File: src/rtl/sad_stage_reg.sv
// sad_stage_reg: MEM -> SAD1 pipeline register for the SAD datapath.
// Carries the scalar writeback bundle and captures vector lanes into a
// window bank (SADM=3) or a frame bank (SADM=1/2), with bank-valid flags
// and a saturating frame-capture counter.
// Optional feature macro: SAD_STAGE_FLUSH_EN adds the Flush port (bubble
// insertion, priority over Stall). Without it Flush is tied low internally.
module sad_stage_reg #(
  parameter int unsigned DATA_W    = 32,
  parameter int unsigned REG_AW    = 5,
  parameter int unsigned CTRL_W    = 8,
  parameter int unsigned NUM_LANES = 16,
  parameter int unsigned LANE_W    = 32,
  parameter int unsigned CNT_W     = 4
) (
  input  logic                          Clk,
  input  logic                          Reset_n,
  input  logic                          Stall,
`ifdef SAD_STAGE_FLUSH_EN
  input  logic                          Flush,
`endif
  input  logic                          ValidM,
  input  logic [CTRL_W-1:0]             CtrlM,
  input  logic [DATA_W-1:0]             ALUResultM,
  input  logic [DATA_W-1:0]             MemReadDataM,
  input  logic [DATA_W-1:0]             PCPlus4M,
  input  logic [DATA_W-1:0]             InstructionM,
  input  logic [REG_AW-1:0]             WriteRegM,
  input  logic [1:0]                    SADM,
  input  logic [NUM_LANES*LANE_W-1:0]   VecM,
  output logic                          ValidSAD1,
  output logic [CTRL_W-1:0]             CtrlSAD1,
  output logic [DATA_W-1:0]             ALUResultSAD1,
  output logic [DATA_W-1:0]             MemReadDataSAD1,
  output logic [DATA_W-1:0]             PCPlus4SAD1,
  output logic [DATA_W-1:0]             InstructionSAD1,
  output logic [REG_AW-1:0]             WriteRegSAD1,
  output logic [1:0]                    SADSAD1,
  output logic [NUM_LANES*LANE_W-1:0]   WinSAD1,
  output logic [NUM_LANES*LANE_W-1:0]   FrmSAD1,
  output logic                          WinValidSAD1,
  output logic                          FrmValidSAD1,
  output logic [CNT_W-1:0]              FrmCountSAD1,
  output logic                          BankReadySAD1
);

  localparam logic [CNT_W-1:0] CNT_MAX = '1;

  logic flush;
  logic advance;
  logic capture;

`ifdef SAD_STAGE_FLUSH_EN
  assign flush = Flush;
`else
  assign flush = 1'b0;
`endif

  // Flush forces an advance even while stalled; captures need a real valid op
  assign advance = ~Stall | flush;
  assign capture = advance & ~flush & ValidM;

  // Scalar writeback bundle; flush zeroes only the fields that carry intent
  always_ff @(posedge Clk or negedge Reset_n) begin
    if (!Reset_n) begin
      ValidSAD1       <= 1'b0;
      CtrlSAD1        <= '0;
      ALUResultSAD1   <= '0;
      MemReadDataSAD1 <= '0;
      PCPlus4SAD1     <= '0;
      InstructionSAD1 <= '0;
      WriteRegSAD1    <= '0;
      SADSAD1         <= 2'b00;
    end else if (advance) begin
      ValidSAD1       <= ValidM & ~flush;
      CtrlSAD1        <= flush ? '0 : CtrlM;
      SADSAD1         <= flush ? 2'b00 : SADM;
      ALUResultSAD1   <= ALUResultM;
      MemReadDataSAD1 <= MemReadDataM;
      PCPlus4SAD1     <= PCPlus4M;
      InstructionSAD1 <= InstructionM;
      WriteRegSAD1    <= WriteRegM;
    end
  end

  // Vector banks, valid flags and frame counter; a new window drops the old frame
  always_ff @(posedge Clk or negedge Reset_n) begin
    if (!Reset_n) begin
      WinSAD1      <= '0;
      FrmSAD1      <= '0;
      WinValidSAD1 <= 1'b0;
      FrmValidSAD1 <= 1'b0;
      FrmCountSAD1 <= '0;
    end else if (capture) begin
      case (SADM)
        2'd3: begin
          WinSAD1      <= VecM;
          WinValidSAD1 <= 1'b1;
          FrmValidSAD1 <= 1'b0;
          FrmCountSAD1 <= '0;
        end
        2'd1, 2'd2: begin
          FrmSAD1      <= VecM;
          FrmValidSAD1 <= 1'b1;
          if (FrmCountSAD1 != CNT_MAX) begin
            FrmCountSAD1 <= FrmCountSAD1 + CNT_W'(1);
          end
        end
        default: ;
      endcase
    end
  end

  assign BankReadySAD1 = WinValidSAD1 & FrmValidSAD1;

endmodule

File: config.mk
export PLATFORM = asap7
export DESIGN_NAME = sad_stage_reg
export DESIGN_NICKNAME = d
export VERILOG_FILES = /design/src/rtl/sad_stage_reg.sv
export SDC_FILE = /design/constraint.sdc
export NUM_CORES = 2
export LEC_CHECK = 0
export BUFFER_PORTS_ARGS = -buffer_cell BUFx2_ASAP7_75t_R
export CORE_AREA = 1 1 62.2 62.4
export CORNER = TC
export DETAILED_ROUTE_END_ITERATION = 10
export DIE_AREA = 0 0 63.2 63.4
export GPL_ROUTABILITY_DRIVEN = 0
export HOLD_SLACK_MARGIN = 10.0
export SKIP_CTS_REPAIR_TIMING = 1
export SYNTH_ARGS = -nofsm -noshare
export SYNTH_HDL_FRONTEND = slang
export SYNTH_SLANG_ARGS = --single-unit
File: constraint.sdc
# times in ps, capacitances in fF
create_clock -name Clk -period 305 [get_ports Clk]
set_input_delay 61 -clock Clk [delete_from_list [all_inputs] [get_ports Clk]]
set_output_delay 61 -clock Clk [all_outputs]
set_load 0.5 [all_outputs]
==> flow_metrics.tcl <==
set metrics [dict create \
    status "complete, but fails checks" \
    failed_checks "negative hold slack" \
    synth_cell_types 25 \
    diodes 0 \
    fin_skew_ps 3.78 \
    netlist_instances 4973 \
    cp.required_ps 244 \
    clk_pin_slew_ps 21 \
    grt_pass1_wl_um 41400 \
    grt_pass1_vias 49505 \
    synth_top_cell_by_area "DFFASRHQNx1" \
    port-buffer-count 1833 \
    ys_top_cells_by_area "DFFASRHQNx1, AO21x1, NOR2x1" \
    wl_per_cell_um 3.17 \
    min_period_ps 305 \
    cts.htree.levels 3 \
    design.die.area_sq_um 4010 \
    grt_max_degree 94 \
    worst_pin_slew_ps 211 \
    worst_setup_path_end_kind "output pin" \
    clk_latency_ps 114 \
    yosysWarnings 1 \
    r2r-end "FrmCountSAD1[0]" \
    synthTopCellsByCount "INVx1, DFFASRHQNx1, AO21x1" \
    pre_cts_ws_ps -39.6 \
    grtUsageTotal_pct 9.17 \
    yosysTopAreaCellShare_pct 60.7 \
    cts_buffers 74 \
    synth_area_sq_um 733 \
    arrival_ps 244 \
    reg2regPathDepth 5 \
    fin_nets 10561 \
    clkSinkCount 1174 \
    cp-start-kind "register" \
    core-area_sq_um 3750 \
    wl_m3_um 15000 \
    io_pins 1834 \
    hold_slack_ps -33.7 \
    hpwl_um 27300 \
    m4_wirelength_um 6090 \
    p_per_area_nw_per_um2 13500 \
    hold_class "in2reg" \
    rows 227 \
    p_leak_uw 0.769 \
    ys_seq_area_share_pct 60.7 \
    placed_area_sq_um 936 \
    peakVddDrop_uv 5140 \
    wl_m2_um 10300 \
    viasPerCell 6.20 \
    finalSetupViolCount 0 \
    wl_um 33800 \
    dr_total_vias 66005 \
    synth-seq-cells 1174 \
    yosysMostFrequentCell "INVx1" \
    setup_slack_ps 0.274 \
    max_freq_mhz 3280 \
    first_pass_iters 4 \
    dr.max_layer_used "M7" \
    root_buffer "BUFx16f" \
    regToRegSetupSlack_ps 74 \
    hold_end "FrmSAD1[99]" \
    worst_r2r_startpoint "FrmCountSAD1[2]" \
    fp.dieW_um 63.2 \
    min_from "VecM[99]" \
    crit_fanout 2 \
    drc 0 \
    cts_tree "built" \
    nFillCells 16470 \
    slew_viol_final 0 \
    design_area_sq_um 1120 \
    ant_nets 0 \
    clockBufferDepth 4 \
    synthFlopType "DFFASRHQNx1" \
    drive_gt1_share_pct 44.6 \
    async_reset_ff_share_pct 100 \
    hold_depth 2 \
    grt_setup_unrepaired "true" \
    die_h_um 63.4 \
    syn_area_per_cell_sq_um 0.147 \
    grt_overflow 0 \
    dr.first_iter.drc_count 1646 \
    cap_violations 0 \
    initial_utilization_pct 19.6 \
    critPathKind "reg2out" \
    layout_worst_path_cycle_share_pct 99.9 \
    hold_viol 354 \
    area_growth_pct 52.7 \
    slew_headroom_pct 34.1 \
]
==> per-layer routing <==
metal  vias up  GRT usage, %
M1       23408             -
M2       35437          17.8
M3        5792          16.4
M4        1330          7.22
M5          28          4.38
M6          10        0.0770
M7           -             0
==> critical path: stages (launching register included) <==
cell	delay, ps
DFFASRHQNx1	69
INVx1	26
BUFx2	25
==> power by group <==
part | internal (uW) | switching (uW) | total (uW)
Sequential | 5030 | 728 | 5760
Combinational | 2710 | 2200 | 4910
Clock | 2640 | 1810 | 4450
Total | 10400 | 4730 | 15100
==> sequential cells by signal, summed over array words and instances, names as in the netlist <==
name / cells
ValidSAD1: 1
PCPlus4SAD1: 32
FrmSAD1: 512
FrmValidSAD1: 1
WriteRegSAD1: 5
SADSAD1: 2
WinValidSAD1: 1
CtrlSAD1: 8
MemReadDataSAD1: 32
ALUResultSAD1: 32
InstructionSAD1: 32
FrmCountSAD1: 4
WinSAD1: 512
==> worst max-delay path by stage <==
stage / from / endpoint / slack [ps]
5_1_grt: FrmSAD1[511] / FrmSAD1[511] / -10
3_5_place_dp: SADM[1] / FrmSAD1[385] / -40
6_report: WinSAD1[10] / WinSAD1[10] / 0.3
4_1_cts: FrmSAD1[508] / FrmSAD1[508] / -33
3_3_place_gp: SADM[1] / FrmSAD1[415] / -38
2_1_floorplan: SADM[0] / FrmSAD1[372] / 43
==> cell families (layout without fill, tap and decap cells) <==
kind of cell,count (synthesis),after routing,share of synthesized area [%]
compound gates,1178,1178,14.3
xor+xnor,1,1,0.0239
fa+ha+maj,1,1,0.0179
buf+inv,1439,5248,10.9
flops,1174,1174,60.7
other cells,1,1174,0.00597
simple gates,1179,1179,14.1
==> layout make-up <==
cell class,count,area [sq um],area share [%]
clock inverter,30,4.80,0.428
inverter,1177,52.9,4.72
timing repair buffer,3942,302,27.0
clock buffer,99,35.2,3.14
tap,683,19.9,1.78
sequential,1174,445,39.7
tie,1174,51.4,4.59
multi-input combinational,2359,209,18.6
==> cells in the final DEF (no fill, tap or decap), types with 119 or more instances in the layout <==
| cell | instances |
|---|---|
| AO21x1 | 1050 |
| BUFx2 | 3544 |
| INVx1 | 1084 |
| BUFx6f | 119 |
| AO21x2 | 120 |
| AND2x2 | 144 |
| DFFASRHQNx1 | 1174 |
| NOR2x1 | 1028 |
| TIEHIx1 | 1174 |
| BUFx3 | 274 |
==> through the flow <==
step | std cells | util (%) | hold slack, ps | setup TNS [ps] | total power, uW
after global routing | 10638 | 29.9 | -43.4 | -107 | 15600
after detailed placement | 8600 | 25.0 | 67.2 | -19458 | 9910
after CTS | 8729 | 26.0 | -76.0 | -3984 | 14300
final | 10638 | 29.9 | -33.7 | 0 | 15100
after floorplan | 6146 | - | 39.8 | 0 | 7760
after global placement | 8600 | 25.0 | 68.2 | -18887 | 9910
Power figures use the tool's default switching activity.
